`src/rtl/id_ex_if.sv`:
```
// Decode-to-execute pipeline bus: decode-side fields in, execute-side registered fields out.
// master drives the decode slot and flush; slave is the ID/EX register stage.
interface id_ex_if;
   logic        id_valid;
   logic [31:0] id_pc;
   logic [31:0] id_rs1_data;
   logic [31:0] id_rs2_data;
   logic [31:0] id_imm;
   logic [4:0]  id_rs1;
   logic [4:0]  id_rs2;
   logic [4:0]  id_rd;
   logic [3:0]  id_funct;
   logic [2:0]  id_exCtrl;
   logic [2:0]  id_memCtrl;
   logic [1:0]  id_wbCtrl;
   logic        ex_flush;

   logic        ex_valid;
   logic [31:0] ex_pc;
   logic [31:0] ex_rs1_data;
   logic [31:0] ex_rs2_data;
   logic [31:0] ex_imm;
   logic [4:0]  ex_rs1;
   logic [4:0]  ex_rs2;
   logic [4:0]  ex_rd;
   logic [3:0]  ex_funct;
   logic [2:0]  ex_exCtrl;
   logic [2:0]  ex_memCtrl;
   logic [1:0]  ex_wbCtrl;
   logic        hazard_stall;
   logic [15:0] bubble_count;

   modport master (
      output id_valid, id_pc, id_rs1_data, id_rs2_data, id_imm,
             id_rs1, id_rs2, id_rd, id_funct, id_exCtrl, id_memCtrl, id_wbCtrl,
             ex_flush,
      input  ex_valid, ex_pc, ex_rs1_data, ex_rs2_data, ex_imm,
             ex_rs1, ex_rs2, ex_rd, ex_funct, ex_exCtrl, ex_memCtrl, ex_wbCtrl,
             hazard_stall, bubble_count
   );

   modport slave (
      input  id_valid, id_pc, id_rs1_data, id_rs2_data, id_imm,
             id_rs1, id_rs2, id_rd, id_funct, id_exCtrl, id_memCtrl, id_wbCtrl,
             ex_flush,
      output ex_valid, ex_pc, ex_rs1_data, ex_rs2_data, ex_imm,
             ex_rs1, ex_rs2, ex_rd, ex_funct, ex_exCtrl, ex_memCtrl, ex_wbCtrl,
             hazard_stall, bubble_count
   );
endinterface

```
`src/rtl/id_ex_stage.sv`:
```
// ID/EX pipeline register with load-use hazard detection, bubble insertion and flush.
// Each edge applies one action by priority FLUSH > BUBBLE > CAPTURE; bubble_count saturates.
module id_ex_stage (
   input logic     clk,
   input logic     rst_n,
   id_ex_if.slave  bus
);

   typedef enum logic [1:0] {
      ACT_CAPTURE = 2'd0,
      ACT_BUBBLE  = 2'd1,
      ACT_FLUSH   = 2'd2
   } action_t;

   logic        r_valid;
   logic [31:0] r_pc;
   logic [31:0] r_rs1_data;
   logic [31:0] r_rs2_data;
   logic [31:0] r_imm;
   logic [4:0]  r_rs1;
   logic [4:0]  r_rs2;
   logic [4:0]  r_rd;
   logic [3:0]  r_funct;
   logic [2:0]  r_exCtrl;
   logic [2:0]  r_memCtrl;
   logic [1:0]  r_wbCtrl;
   logic [15:0] r_bubble_count;

   logic        w_hazard_stall;
   action_t     w_action;
   logic [2:0]  w_cap_exCtrl;
   logic [2:0]  w_cap_memCtrl;
   logic [1:0]  w_cap_wbCtrl;
   logic [15:0] w_bubble_inc;

   // Load in EX whose destination feeds the decode slot; rs2 compared even if unused
   always_comb begin
      w_hazard_stall = r_valid & r_memCtrl[2] & (r_rd != 5'd0) & bus.id_valid &
                       ((r_rd == bus.id_rs1) | (r_rd == bus.id_rs2));
   end

   // Action select and captured control gating
   always_comb begin
      w_action      = ACT_CAPTURE;
      w_cap_exCtrl  = 3'b000;
      w_cap_memCtrl = 3'b000;
      w_cap_wbCtrl  = 2'b00;
      if (bus.ex_flush) begin
         w_action = ACT_FLUSH;
      end else if (w_hazard_stall) begin
         w_action = ACT_BUBBLE;
      end else begin
         w_action = ACT_CAPTURE;
      end
      if (bus.id_valid) begin
         w_cap_exCtrl  = bus.id_exCtrl;
         w_cap_memCtrl = bus.id_memCtrl;
         w_cap_wbCtrl  = bus.id_wbCtrl;
      end else begin
         w_cap_exCtrl  = 3'b000;
         w_cap_memCtrl = 3'b000;
         w_cap_wbCtrl  = 2'b00;
      end
   end

   // Saturating bubble counter increment
   always_comb begin
      if (r_bubble_count == 16'hFFFF) begin
         w_bubble_inc = r_bubble_count;
      end else begin
         w_bubble_inc = r_bubble_count + 16'd1;
      end
   end

   // Pipeline register state update
   always_ff @(posedge clk or negedge rst_n) begin
      if (!rst_n) begin
         r_valid        <= 1'b0;
         r_pc           <= 32'd0;
         r_rs1_data     <= 32'd0;
         r_rs2_data     <= 32'd0;
         r_imm          <= 32'd0;
         r_rs1          <= 5'd0;
         r_rs2          <= 5'd0;
         r_rd           <= 5'd0;
         r_funct        <= 4'd0;
         r_exCtrl       <= 3'd0;
         r_memCtrl      <= 3'd0;
         r_wbCtrl       <= 2'd0;
         r_bubble_count <= 16'd0;
      end else begin
         case (w_action)
            ACT_CAPTURE: begin
               r_valid    <= bus.id_valid;
               r_pc       <= bus.id_pc;
               r_rs1_data <= bus.id_rs1_data;
               r_rs2_data <= bus.id_rs2_data;
               r_imm      <= bus.id_imm;
               r_rs1      <= bus.id_rs1;
               r_rs2      <= bus.id_rs2;
               r_rd       <= bus.id_rd;
               r_funct    <= bus.id_funct;
               r_exCtrl   <= w_cap_exCtrl;
               r_memCtrl  <= w_cap_memCtrl;
               r_wbCtrl   <= w_cap_wbCtrl;
            end
            ACT_BUBBLE: begin
               r_valid        <= 1'b0;
               r_exCtrl       <= 3'd0;
               r_memCtrl      <= 3'd0;
               r_wbCtrl       <= 2'd0;
               r_bubble_count <= w_bubble_inc;
            end
            ACT_FLUSH: begin
               r_valid   <= 1'b0;
               r_exCtrl  <= 3'd0;
               r_memCtrl <= 3'd0;
               r_wbCtrl  <= 2'd0;
            end
            default: begin
               // Unreachable encoding: fall back to a safe invalid slot
               r_valid   <= 1'b0;
               r_exCtrl  <= 3'd0;
               r_memCtrl <= 3'd0;
               r_wbCtrl  <= 2'd0;
            end
         endcase
      end
   end

   assign bus.ex_valid     = r_valid;
   assign bus.ex_pc        = r_pc;
   assign bus.ex_rs1_data  = r_rs1_data;
   assign bus.ex_rs2_data  = r_rs2_data;
   assign bus.ex_imm       = r_imm;
   assign bus.ex_rs1       = r_rs1;
   assign bus.ex_rs2       = r_rs2;
   assign bus.ex_rd        = r_rd;
   assign bus.ex_funct     = r_funct;
   assign bus.ex_exCtrl    = r_exCtrl;
   assign bus.ex_memCtrl   = r_memCtrl;
   assign bus.ex_wbCtrl    = r_wbCtrl;
   assign bus.bubble_count = r_bubble_count;
   assign bus.hazard_stall = w_hazard_stall;

endmodule
```
`src/flat_wrapper.sv`:
```
// flat-port wrapper written by rule: the top's interface ports become plain ports
module id_ex_stage_flat 
  (clk, rst_n, bus_id_valid, bus_id_pc, bus_id_rs1_data, bus_id_rs2_data, bus_id_imm, bus_id_rs1, bus_id_rs2, bus_id_rd, bus_id_funct, bus_id_exCtrl, bus_id_memCtrl, bus_id_wbCtrl, bus_ex_flush, bus_ex_valid, bus_ex_pc, bus_ex_rs1_data, bus_ex_rs2_data, bus_ex_imm, bus_ex_rs1, bus_ex_rs2, bus_ex_rd, bus_ex_funct, bus_ex_exCtrl, bus_ex_memCtrl, bus_ex_wbCtrl, bus_hazard_stall, bus_bubble_count);
  id_ex_if bus_i ();
  input logic clk;
  input logic rst_n;
  input wire logic [$bits(bus_i.id_valid)-1:0] bus_id_valid;
  input wire logic [$bits(bus_i.id_pc)-1:0] bus_id_pc;
  input wire logic [$bits(bus_i.id_rs1_data)-1:0] bus_id_rs1_data;
  input wire logic [$bits(bus_i.id_rs2_data)-1:0] bus_id_rs2_data;
  input wire logic [$bits(bus_i.id_imm)-1:0] bus_id_imm;
  input wire logic [$bits(bus_i.id_rs1)-1:0] bus_id_rs1;
  input wire logic [$bits(bus_i.id_rs2)-1:0] bus_id_rs2;
  input wire logic [$bits(bus_i.id_rd)-1:0] bus_id_rd;
  input wire logic [$bits(bus_i.id_funct)-1:0] bus_id_funct;
  input wire logic [$bits(bus_i.id_exCtrl)-1:0] bus_id_exCtrl;
  input wire logic [$bits(bus_i.id_memCtrl)-1:0] bus_id_memCtrl;
  input wire logic [$bits(bus_i.id_wbCtrl)-1:0] bus_id_wbCtrl;
  input wire logic [$bits(bus_i.ex_flush)-1:0] bus_ex_flush;
  output wire logic [$bits(bus_i.ex_valid)-1:0] bus_ex_valid;
  output wire logic [$bits(bus_i.ex_pc)-1:0] bus_ex_pc;
  output wire logic [$bits(bus_i.ex_rs1_data)-1:0] bus_ex_rs1_data;
  output wire logic [$bits(bus_i.ex_rs2_data)-1:0] bus_ex_rs2_data;
  output wire logic [$bits(bus_i.ex_imm)-1:0] bus_ex_imm;
  output wire logic [$bits(bus_i.ex_rs1)-1:0] bus_ex_rs1;
  output wire logic [$bits(bus_i.ex_rs2)-1:0] bus_ex_rs2;
  output wire logic [$bits(bus_i.ex_rd)-1:0] bus_ex_rd;
  output wire logic [$bits(bus_i.ex_funct)-1:0] bus_ex_funct;
  output wire logic [$bits(bus_i.ex_exCtrl)-1:0] bus_ex_exCtrl;
  output wire logic [$bits(bus_i.ex_memCtrl)-1:0] bus_ex_memCtrl;
  output wire logic [$bits(bus_i.ex_wbCtrl)-1:0] bus_ex_wbCtrl;
  output wire logic [$bits(bus_i.hazard_stall)-1:0] bus_hazard_stall;
  output wire logic [$bits(bus_i.bubble_count)-1:0] bus_bubble_count;
  assign bus_i.id_valid = bus_id_valid;
  assign bus_i.id_pc = bus_id_pc;
  assign bus_i.id_rs1_data = bus_id_rs1_data;
  assign bus_i.id_rs2_data = bus_id_rs2_data;
  assign bus_i.id_imm = bus_id_imm;
  assign bus_i.id_rs1 = bus_id_rs1;
  assign bus_i.id_rs2 = bus_id_rs2;
  assign bus_i.id_rd = bus_id_rd;
  assign bus_i.id_funct = bus_id_funct;
  assign bus_i.id_exCtrl = bus_id_exCtrl;
  assign bus_i.id_memCtrl = bus_id_memCtrl;
  assign bus_i.id_wbCtrl = bus_id_wbCtrl;
  assign bus_i.ex_flush = bus_ex_flush;
  assign bus_ex_valid = bus_i.ex_valid;
  assign bus_ex_pc = bus_i.ex_pc;
  assign bus_ex_rs1_data = bus_i.ex_rs1_data;
  assign bus_ex_rs2_data = bus_i.ex_rs2_data;
  assign bus_ex_imm = bus_i.ex_imm;
  assign bus_ex_rs1 = bus_i.ex_rs1;
  assign bus_ex_rs2 = bus_i.ex_rs2;
  assign bus_ex_rd = bus_i.ex_rd;
  assign bus_ex_funct = bus_i.ex_funct;
  assign bus_ex_exCtrl = bus_i.ex_exCtrl;
  assign bus_ex_memCtrl = bus_i.ex_memCtrl;
  assign bus_ex_wbCtrl = bus_i.ex_wbCtrl;
  assign bus_hazard_stall = bus_i.hazard_stall;
  assign bus_bubble_count = bus_i.bubble_count;
  id_ex_stage u_core (.clk(clk), .rst_n(rst_n), .bus(bus_i));
endmodule
```
`config.mk`:
```
export PLATFORM = ihp-sg13g2
export DESIGN_NAME = id_ex_stage_flat
export DESIGN_NICKNAME = d
export VERILOG_FILES = /design/src/rtl/id_ex_if.sv /design/src/rtl/id_ex_stage.sv /design/src/flat_wrapper.sv
export SDC_FILE = /design/constraint.sdc
export NUM_CORES = 1
export LEC_CHECK = 0
export BUFFER_PORTS_ARGS = -buffer_cell sg13g2_buf_2
export CAP_MARGIN = 30
export CORE_ASPECT_RATIO = 0.8
export CORE_MARGIN = 20
export CORE_UTILIZATION = 24
export DETAILED_ROUTE_END_ITERATION = 10
export PLACE_DENSITY = 0.45
export SYNTH_ARGS = -nofsm -noshare
export SYNTH_HDL_FRONTEND = slang
export SYNTH_SLANG_ARGS = --single-unit
```
`constraint.sdc`:
```
create_clock -name clk -period 1.5 [get_ports clk]
set_input_delay 0.225 -clock clk [delete_from_list [all_inputs] [get_ports clk]]
set_output_delay 0.225 -clock clk [all_outputs]
set_load 0.01 [all_outputs]
```
==> results of run 1 <==
-- worst max path at each step --
stage / start / to
final: u_core.bus.ex_rd[2]$_DFFE_PN0P_ / bus_hazard_stall
after global routing: u_core.bus.ex_rd[2]$_DFFE_PN0P_ / bus_hazard_stall
after CTS: u_core.bus.ex_rd[1]$_DFFE_PN0P_ / bus_hazard_stall
after detailed placement: bus_id_rs1[3] / u_core.bus.ex_funct[0]$_DFFE_PN0P_
after global placement: bus_id_rs1[3] / u_core.bus.ex_funct[1]$_DFFE_PN0P_
after floorplan: u_core.bus.ex_rd[3]$_DFFE_PN0P_ / u_core.bus.ex_imm[0]$_DFFE_PN0P_
-- power groups by stage --
stage	Clock [W]	Combinational (W)	Sequential [W]
floorplan	0	0.000422	0.00680
global placement	0	0.00113	0.00675
detailed placement	0	0.00113	0.00674
CTS	0.00487	0.00119	0.00670
global route	0.00507	0.00136	0.00673
finish	0.00476	0.00127	0.00670
-- flip-flops by register name, indices dropped and copies added (netlist names) --
name / count
u_core.bus.bubble_count: 16
u_core.bus.ex_exCtrl: 3
u_core.bus.ex_funct: 4
u_core.bus.ex_imm: 32
u_core.bus.ex_memCtrl: 3
u_core.bus.ex_pc: 32
u_core.bus.ex_rd: 5
u_core.bus.ex_rs1: 5
u_core.bus.ex_rs1_data: 32
u_core.bus.ex_rs2: 5
u_core.bus.ex_rs2_data: 32
u_core.bus.ex_valid: 1
u_core.bus.ex_wbCtrl: 2
-- final cells by class --
class	count	area [µm²]	share of cell area, %
repair buffers	443	5180	27.3
inverters	14	76.2	0.402
clock buffers	49	1500	7.93
multi-input cells	235	3710	19.5
flip-flops and latches	172	8430	44.5
clock inverters	12	65.3	0.344
-- layout by cell type, fill, tap and decap left out, types with 2 or more instances in the layout --
| cell | synthesis | layout |
|---|---|---|
| and3_1 | 2 | 2 |
| and4_1 | 2 | 2 |
| buf_1 | 4 | 44 |
| buf_16 | 15 | 41 |
| buf_2 | 3 | 345 |
| buf_4 | 2 | 3 |
| buf_8 | 1 | 51 |
| dfrbpq_1 | 172 | 170 |
| dfrbpq_2 | 0 | 2 |
| dlygate4sd3_1 | 0 | 8 |
| inv_1 | 14 | 26 |
| mux2_1 | 149 | 149 |
| nand2_1 | 5 | 5 |
| nand2b_1 | 3 | 2 |
| nand3_1 | 4 | 4 |
| nand4_1 | 5 | 5 |
| nor2_1 | 11 | 9 |
| nor2_2 | 2 | 4 |
| nor3_1 | 6 | 3 |
| nor3_2 | 0 | 3 |
| nor4_1 | 10 | 8 |
| nor4_2 | 0 | 2 |
| o21ai_1 | 4 | 4 |
| or4_1 | 4 | 4 |
| xnor2_1 | 2 | 2 |
| xor2_1 | 20 | 20 |
-- metal layers --
metal / vias up / wire [µm] / global-route usage [%]
Metal1: 2664 / - / -
Metal3: 10 / 17500 / 11.1
Metal2: 2348 / 17500 / 13.3
Metal4: 0 / 86 / 0
Metal5: - / 0 / 0
-- worst max-delay path, stage by stage (launching register included) --
cell and delay [ns]:
dfrbpq_1 0.22, xor2_1 0.21, nor3_2 0.06, a22oi_1 0.11, buf_4 0.13, buf_4 0.10, nor2_2 0.05, buf_2 0.08
-- logic make-up (layout without fill, tap and decap cells) --
family | after synthesis | count (layout) | share of synthesized area (%)
DFF | 172 | 172 | 65.1
muxes | 149 | 149 | 20.9
and+or+nand+nor | 57 | 57 | 4.32
buffers and inverters | 39 | 518 | 6.69
xor gates and xnor gates | 22 | 22 | 2.47
AOI/OAI and AO/OA | 7 | 7 | 0.532
-- stage by stage --
stage	std cells	instance area, µm²	setup WS (ns)	setup TNS (ns)
floorplan	446	12900	0.190	0
global placement	832	16100	-0.00994	-0.155
detailed placement	832	16100	-0.0273	-0.403
CTS	909	18200	-0.0869	-0.199
global route	925	19000	-0.164	-9.34
finish	925	19000	-0.0625	-0.0625
-- timing repair --
item                                   CTS  global route
hold buffers                             6             2
setup buffers                           11            16
gates resized for setup                 30            48
endpoints found under the hold margin    6             2
pin swaps                                6             3
setup endpoints to repair                8           148
==> metrics.md, run 1 <==
| Metric | Value |
|---|---|
| Status | finished, violations left |
| Failing checks | max-fanout violations, negative setup slack |
| Synth Flop Type | dfrbpq_1 |
| Power Total | 0.0127 W |
| Crit path capture type | output pin |
| Max Cap Violations | 0 |
| Final hold vios | 0 |
| Utilization after layout | 35.8% |
| Worst r2r src | u_core.bus.ex_rd[1]$_DFFE_PN0P_ |
| Net count, final | 1074 |
| Root buffer cell | buf_8 |
| Most frequent cell after synthesis | dfrbpq_1 |
| Synth top area share | 65.1% |
| Max Slew Vio Count | 0 |
| Tap cells | 0 |
| Final setup fails | 1 |
| Hold Path Origin | bus_id_exCtrl[2] |
| Synth top area cells | dfrbpq_1, mux2_1, buf_16 |
| CTS max path bufs | 3 |
| Final wirelength | 35000 µm |
| Synth cell count leaders | dfrbpq_1, mux2_1, xor2_1 |
| Port Buffers | 331 |
| Antenna violations before repair | 0 |
| Sequential share of power | 52.6% |
| Worst Skew | 0.00691 ns |
| Critical path startpoint category | flop |
| DR WL/cell | 37.9 µm |
| Gr usage total | 6.05% |
| YS warnings | 1 |
| First-pass GRT wire length | 48700 µm |
| R2R setup slack | 0.04 ns |
| Tmin final | 1.56 ns |
| CP Max Fanout | 7 |
| Post-synthesis sequential area ratio | 65.1% |
| Post-synth top area cell | dfrbpq_1 |
| Hold Slack | 0.0223 ns |
| RSZ-0062 raised after global routing | true |
| Min-Delay Path Class | in -> reg |
| Crit path arrival time | 1.34 ns |
| Num CTS Buffers | 49 |
| Fill cells | 3294 |
| Worst-path clk slew | 0.03 ns |
| Die height | 248 µm |
| Final worst slack | -0.0625 ns |
| Gp weighted congestion | 0.609 |
| Vias in the first global route | 5890 |
| Crit path kind | reg -> out |
| Clock power frac | 37.4% |
| Number of max-fanout violations in the final report | 1 |
| R2R depth | 10 |
| Hold EP | u_core.bus.ex_exCtrl[2]$_DFF_PN0_ |
| FMAX | 640 MHz |
| #FFs+latches synth | 172 |
| FF-to-FF End | u_core.bus.ex_imm[0]$_DFFE_PN0P_ |
| NetSw | 0.00221 W |
| Die width | 300 µm |
| Die ar. | 0.0742 mm² |
| Ratio of cells with drive above 1 in the final layout | 48.9% |
| Pleak | 2290 nW |
| Count of different cell masters after synthesis | 28 |
| Row cnt | 54 |
| Vias per cell | 5.43 |
| CTS sink count | 172 |
| Peak VDD IR | 7.12 mV |
| I/O Pins | 332 |
| Int Power | 0.0105 W |
| Syn avg cell area | 29.0 µm² |
| Antenna Violating Nets Remaining | 0 |
| Remaining DRCs | 0 |
| Power Dens Cells | 671 mW/mm² |
| Clock latency on the worst-skew pair | 0.37 ns |
| Initial Utilization | 24.5% |
| Core box area | 0.0529 mm² |
| Period utilization | 104% |
| Initial DRC count | 123 |
| Normalized max-slew margin | 90.4% |
| Largest net degree at the start of global routing | 17 |
| First drt pass iteration count | 4 |
| Net Sw Frac | 17.4% |
| Gr ovfl total | 0 |
| Worst Max-Slew Pin Slew | 0.240 ns |
| Synthesized net count | 605 |
| Combinational share of power | 10.0% |
| Hold path depth | 3 |
| CP required | 1.27 ns |
| Post-synthesis cell count | 446 |
| Diode count | 0 |
| H-tree depth | 5 |
| Via count | 5022 |
| Post-Synthesis Cell Area | 0.0129 mm² |
| Area Overhead vs Synth | 46.5% |
| HPWL after DPL | 28200 µm |
| CTS tree | done |
No activity file was read; power rests on OpenSTA's default activity.
==> run 2, diff against run 1 <==
ABC_AREA = 1   (was not set)
PLACE_DENSITY = 0.46   (was 0.45)
==> run 2 against run 1 <==
The run ends with max-fanout violations unresolved; critical path depth up 5; synthesized cell count up 6.7%; combinational power down 9%; sequential power about the same; clock-buffer cell count unchanged; register-to-register slack about the same; critical endpoint is now u_core.bus.bubble_count[4]$_DFFE_PN0P_; largest power group unchanged.
==> metrics.md, run 2 <==
| Metric | Value |
|---|---|
| Antenna Violating Nets Remaining | 0 |
| Vias in the first global route | 5879 |
| Post-synthesis xor/xnor area fraction | 1.51% |
| Port Buffers | 331 |
| Num CTS Buffers | 49 |
| Mux share of post-synthesis cell area | 20.5% |
| Root buffer cell | buf_8 |
| Min-Delay Path Class | in -> reg |
| Count of different cell masters after synthesis | 21 |
| Worst r2r src | u_core.bus.bubble_count[0]$_DFFE_PN0P_ |
| I/O Pins | 332 |
| First drt pass iteration count | 4 |
| Area Overhead vs Synth | 49.6% |
| Tmin final | 1.46 ns |
| Power Dens Cells | 673 mW/mm² |
| Hold Slack | 0.0301 ns |
| Clock power frac | 37.6% |
| Period utilization | 97.2% |
| CP max stage cell | dfrbpq_2 |
| Area used by multi-input combinational logic | 0.00379 mm² |
| Max Slew Vio Count | 0 |
| Syn avg cell area | 26.2 µm² |
| Sequential share of power | 53.2% |
| CTS max path bufs | 3 |
| Commonest cells after routing, fill and taps aside | buf_2, dfrbpq_1, mux2_1, buf_8, buf_1 |
| Crit path capture type | flop |
| Die height | 244 µm |
| Net count, final | 1126 |
| Post-synth top area cell | dfrbpq_1 |
| CTS tree | done |
| Combinational family with the most area after synthesis | multiplexers |
| Synth top area cells | dfrbpq_1, mux2_1, nand2_2 |
| Post-Synthesis Cell Area | 0.0125 mm² |
| Pleak | 2180 nW |
| Die ar. | 0.0720 mm² |
| Commonest non-fill, non-tap cell in the layout | buf_2 |
| Critical path startpoint category | flop |
| Gr ovfl total | 0 |
| Antenna violations before repair | 0 |
| First-pass GRT wire length | 46900 µm |
| Fill cells | 3155 |
| Gp weighted congestion | 0.569 |
| Initial DRC count | 163 |
| Number of max-fanout violations in the final report | 1 |
| FMAX | 686 MHz |
| Area occupied by registers | 0.00844 mm² |
| RSZ-0062 raised after global routing | true |
| Worst Max-Slew Pin Slew | 0.245 ns |
| Max Cap Violations | 0 |
| Combinational share of power | 9.2% |
| CTS sink count | 172 |
| NetSw | 0.00215 W |
| Remaining DRCs | 0 |
| Via count | 5195 |
| Status | finished, violations left |
| Hold Path Origin | bus_id_valid |
| Row cnt | 53 |
| Final wirelength | 33300 µm |
| DP Area | 0.0165 mm² |
| Setup crit start | u_core.bus.bubble_count[0]$_DFFE_PN0P_ |
| Slowest stage delay, CP | 0.19 ns |
| Clock latency on the worst-skew pair | 0.37 ns |
| Crit-path cells | nand2_2 > nor3_2 > nand4_1 > nor3_2 > nand3_1 > nor3_2 > nand3_1 > buf_4 > buf_1 > buf_4 > nand3_1 > nand2_2 |
| DR WL/cell | 34.1 µm |
| Final setup fails | 0 |
| Net Sw Frac | 17.1% |
| #FFs+latches synth | 172 |
| Gr usage total | 5.93% |
| Ratio of cells with drive above 1 in the final layout | 48.6% |
| Post-synthesis sequential area ratio | 67.5% |
| Die width | 295 µm |
| Final instance area | 0.0187 mm² |
| Worst-path clk slew | 0.03 ns |
| Compound-Gate Fraction of Synth Area | 1.28% |
| Final hold vios | 0 |
| Initial Utilization | 24.5% |
| H-tree depth | 5 |
| Synth Flop Type | dfrbpq_1 |
| Int Power | 0.0104 W |
| CP required | 1.76 ns |
| Diode count | 0 |
| Peak VDD IR | 8.96 mV |
| Tap cells | 0 |
| Worst Skew | 0.00563 ns |
| Most frequent cell after synthesis | dfrbpq_1 |
| Vias per cell | 5.32 |
| Post-synthesis cell count | 476 |
| Simple-gate portion of the synthesized area | 6.83% |
| Synth cell count leaders | dfrbpq_1, mux2_1, nand2_2 |
| Failing checks | max-fanout violations |
| Synth top area share | 67.5% |
| Crit path arrival time | 1.72 ns |
| Largest net degree at the start of global routing | 17 |
| Crit path kind | reg -> reg |
| Normalized max-slew margin | 90.2% |
| Synthesized net count | 635 |
| HPWL after DPL | 26700 µm |
| YS warnings | 1 |
| CP Max Fanout | 4 |
| Core box area | 0.0510 mm² |
## run 2: layout make-up
| class | instances | share of cell area [%] |
|---|---|---|
| clock buffer | 49 | 8.05 |
| sequential | 172 | 45.2 |
| inverter | 19 | 0.602 |
| multi-input combinational | 263 | 20.3 |
| timing repair buffer | 462 | 25.6 |
| clock inverter | 12 | 0.350 |
## run 2: worst max-delay path, delay by kind of cell, from the launching register on
family / cells / cell delay (ns)
buffers and inverters: 3 / 0.26
DFF: 1 / 0.19
and+or+nand+nor: 9 / 0.91
## run 2: through the flow
stage	util [%]	power (W)	TNS [ns]	instances	setup slack [ns]
floorplan	-	0.00712	-1.23	476	-0.116
global placement	32.4	0.00787	0	880	0.0247
detailed placement	32.4	0.00786	0	880	0.00751
CTS	35.8	0.0127	0	950	0.000749
global route	36.7	0.0130	-1.84	977	-0.138
finish	36.7	0.0126	0	977	0.0413
## run 2: what timing repair did
item                                   4_1_cts  5_1_grt
setup buffers                                0        9
pin swaps                                    2        6
endpoints found under the hold margin       10       18
hold buffers                                10       18
resized for setup                            3       14
setup endpoints to repair                    1      134
## run 2: worst paths after layout
| path | end | slack (ns) | cells after the start |
|---|---|---|---|
| worst min-delay path | u_core.bus.ex_valid$_DFF_PN0_ | 0.03 | 3 |
| worst max-delay path | u_core.bus.bubble_count[4]$_DFFE_PN0P_ | 0.04 | 12 |
| max in group asynchronous | u_core.bus.ex_rs2_data[13]$_DFFE_PN0P_ | 0.89 | 3 |
| min in group asynchronous | u_core.bus.ex_rs2_data[31]$_DFFE_PN0P_ | 0.12 | 1 |
| worst max register to register | u_core.bus.bubble_count[4]$_DFFE_PN0P_ | 0.04 | 12 |
| worst min register to register | u_core.bus.ex_rs2[0]$_DFFE_PN0P_ | 0.30 | 2 |
## run 2: cell families after synthesis
group / Yosys count
compound gates: 16
mux: 141
flops: 172
xor+xnor: 13
buf+inv: 41
simple gates: 93
## run 2: routing by layer
metal   GRT usage (%)  routed length (µm)
Metal2           13.8               17500
Metal3           10.3               15800
Metal4              0                  44
Metal5              0                   0
## run 2: power by group through the flow
stage                     Sequential, W  Combinational (W)  Clock [W]
after floorplan                 0.00680           0.000324          0
after global placement          0.00673            0.00114          0
after detailed placement        0.00673            0.00112          0
after CTS                       0.00669            0.00114    0.00483
after global routing            0.00672            0.00124    0.00505
final                           0.00669            0.00115    0.00473
==> run 3, diff against run 2 <==
PLACE_DENSITY = 0.5   (was 0.46)
==> run 3 against run 2 <==
The run still ends with max-fanout violations unresolved; final cell count down 0.31%; sequential share of layout area up 0.29 points; clock skew about the same; via count up 0.37%.
==> metrics.md, run 3 (synthesis gave the netlist of run 2 again) <==
| Metric | Value |
|---|---|
| Status | finished, violations left |
| Failing checks | max-fanout violations |
| Normalized max-slew margin | 89.9% |
| Antenna Violating Nets Remaining | 0 |
| Tmin final | 1.45 ns |
| Diode count | 0 |
| Commonest non-fill, non-tap cell in the layout | buf_2 |
| Crit path kind | reg -> reg |
| Initial Utilization | 24.5% |
| Port Buffers | 331 |
| Period utilization | 96.4% |
| First drt pass iteration count | 4 |
| DR WL/cell | 34.3 µm |
| Die width | 295 µm |
| H-tree depth | 5 |
| Final cell count without fillers | 974 |
| Number of max-fanout violations in the final report | 1 |
| RSZ-0062 raised after global routing | true |
| Metal2 wire length | 17400 µm |
| Net count, final | 1123 |
| Tap cells | 0 |
| FMAX | 691 MHz |
| Hold path depth | 2 |
| CTS sink count | 172 |
| Final setup fails | 0 |
| Clock latency on the worst-skew pair | 0.38 ns |
| Worst Skew | 0.00602 ns |
| Max Cap Violations | 0 |
| Final hold vios | 0 |
| Metal3 WL | 15800 µm |
| CTS tree | done |
| Area Overhead vs Synth | 48.7% |
| CP Max Fanout | 8 |
| Via count | 5214 |
| Commonest cells after routing, fill and taps aside | buf_2, dfrbpq_1, mux2_1, buf_1, buf_8 |
| Largest net degree at the start of global routing | 17 |
| Pleak | 2190 nW |
| R2R depth | 12 |
| Min-Delay Path Class | in -> reg |
| Initial DRC count | 170 |
| Final instance area | 0.0186 mm² |
| Gr ovfl total | 0 |
| First-pass GRT wire length | 47300 µm |
| Final worst slack | 0.0534 ns |
| I/O Pins | 332 |
| Ratio of cells with drive above 1 in the final layout | 47.6% |
| Crit path arrival time | 1.70 ns |
| Worst slack at placement | -0.0170 ns |
| Remaining DRCs | 0 |
| Antenna violations before repair | 0 |
| CTS max path bufs | 3 |
| Row cnt | 53 |
| WL Metal4 | 261 µm |
| Vias per cell | 5.35 |
| Utilization after layout | 36.4% |
| Num CTS Buffers | 49 |
| Gr usage total | 6.00% |
| Die height | 244 µm |
| CP required | 1.75 ns |
| Core box area | 0.0510 mm² |
| Vias in the first global route | 5951 |
| Root buffer cell | buf_8 |
| Critical path startpoint category | flop |
| DP Area | 0.0163 mm² |
| Worst Max-Slew Pin Slew | 0.253 ns |
| Max Slew Vio Count | 0 |
| Crit path capture type | flop |
| HPWL after DPL | 26700 µm |
| Gp weighted congestion | 0.580 |
| Final wirelength | 33400 µm |
| Die ar. | 0.0720 mm² |
| Worst-path clk slew | 0.03 ns |
| Inst Count DP | 874 |
| Peak VDD IR | 10.4 mV |
| Power Dens Cells | 677 mW/mm² |
run 3: cell count changes in the layout (fill, tap and decap cells not counted), sizes merged:
cell         delta
dlygate4sd3     +3
buf             -6
run 3: report_power, final:
group          switching (W)  internal, W  total [W]
clock                0.00154      0.00319    0.00473
combinational       0.000476     0.000665    0.00114
sequential          0.000134      0.00656    0.00670
total                0.00215       0.0104     0.0126
run 3: routing by layer:
layer / GRT usage, % / share of wire, %
Metal2: 13.8 / 52
Metal3: 10.5 / 47
Metal4: 0 / 0.78
Metal5: 0 / 0
run 3: path summary, 6_finish.rpt:
path                                                         from                                     end  slack (ns)
min in group asynchronous                                   rst_n        u_core.bus.ex_pc[13]$_DFFE_PN0P_        0.20
max                        u_core.bus.bubble_count[0]$_DFFE_PN0P_  u_core.bus.bubble_count[7]$_DFFE_PN0P_        0.05
min                                                 bus_id_pc[19]        u_core.bus.ex_pc[19]$_DFFE_PN0P_        0.04
max in group asynchronous                                   rst_n  u_core.bus.ex_rs1_data[15]$_DFFE_PN0P_        0.90
max reg2reg                u_core.bus.bubble_count[0]$_DFFE_PN0P_  u_core.bus.bubble_count[7]$_DFFE_PN0P_        0.05
min reg2reg                u_core.bus.bubble_count[8]$_DFFE_PN0P_  u_core.bus.bubble_count[8]$_DFFE_PN0P_        0.30
run 3: layout make-up:
class | count | area, µm²
Fill cell | 3130 | 32400
Sequential cell | 172 | 8440
Timing Repair Buffer | 459 | 4660
Multi-Input combinational cell | 263 | 3790
Clock buffer | 49 | 1500
Inverter | 19 | 111
Clock inverter | 12 | 65.3
run 3: timing repair:
action	in CTS	in global routing
hold buffers	10	21
pin swaps	3	6
hold endpoints to repair	10	21
endpoints found under the setup margin	3	123
gates resized for setup	8	13
gates cloned	0	0
setup buffers	5	4
run 3: worst max-delay path, cell delays in order, from the launching register on:
cell and delay [ns]:
dfrbpq_2 0.18, nand2_2 0.07, nor3_2 0.10, nand4_1 0.17
nor3_2 0.11, nand3_1 0.13, nor3_2 0.11, nand3_1 0.13
buf_4 0.11, nand2_2 0.05, buf_8 0.09, nand2_2 0.05
nand2_2 0.03
run 3: metrics by stage:
| stage | setup TNS [ns] | hold slack [ns] | total power (W) |
|---|---|---|---|
| finish | 0 | 0.0365 | 0.0126 |
| global route | -1.29 | 0.0000246 | 0.0130 |
| CTS | 0 | 0.00186 | 0.0126 |
| detailed placement | -0.205 | 0.296 | 0.00783 |
| global placement | -0.375 | 0.294 | 0.00784 |
| floorplan | -1.23 | 0.302 | 0.00712 |
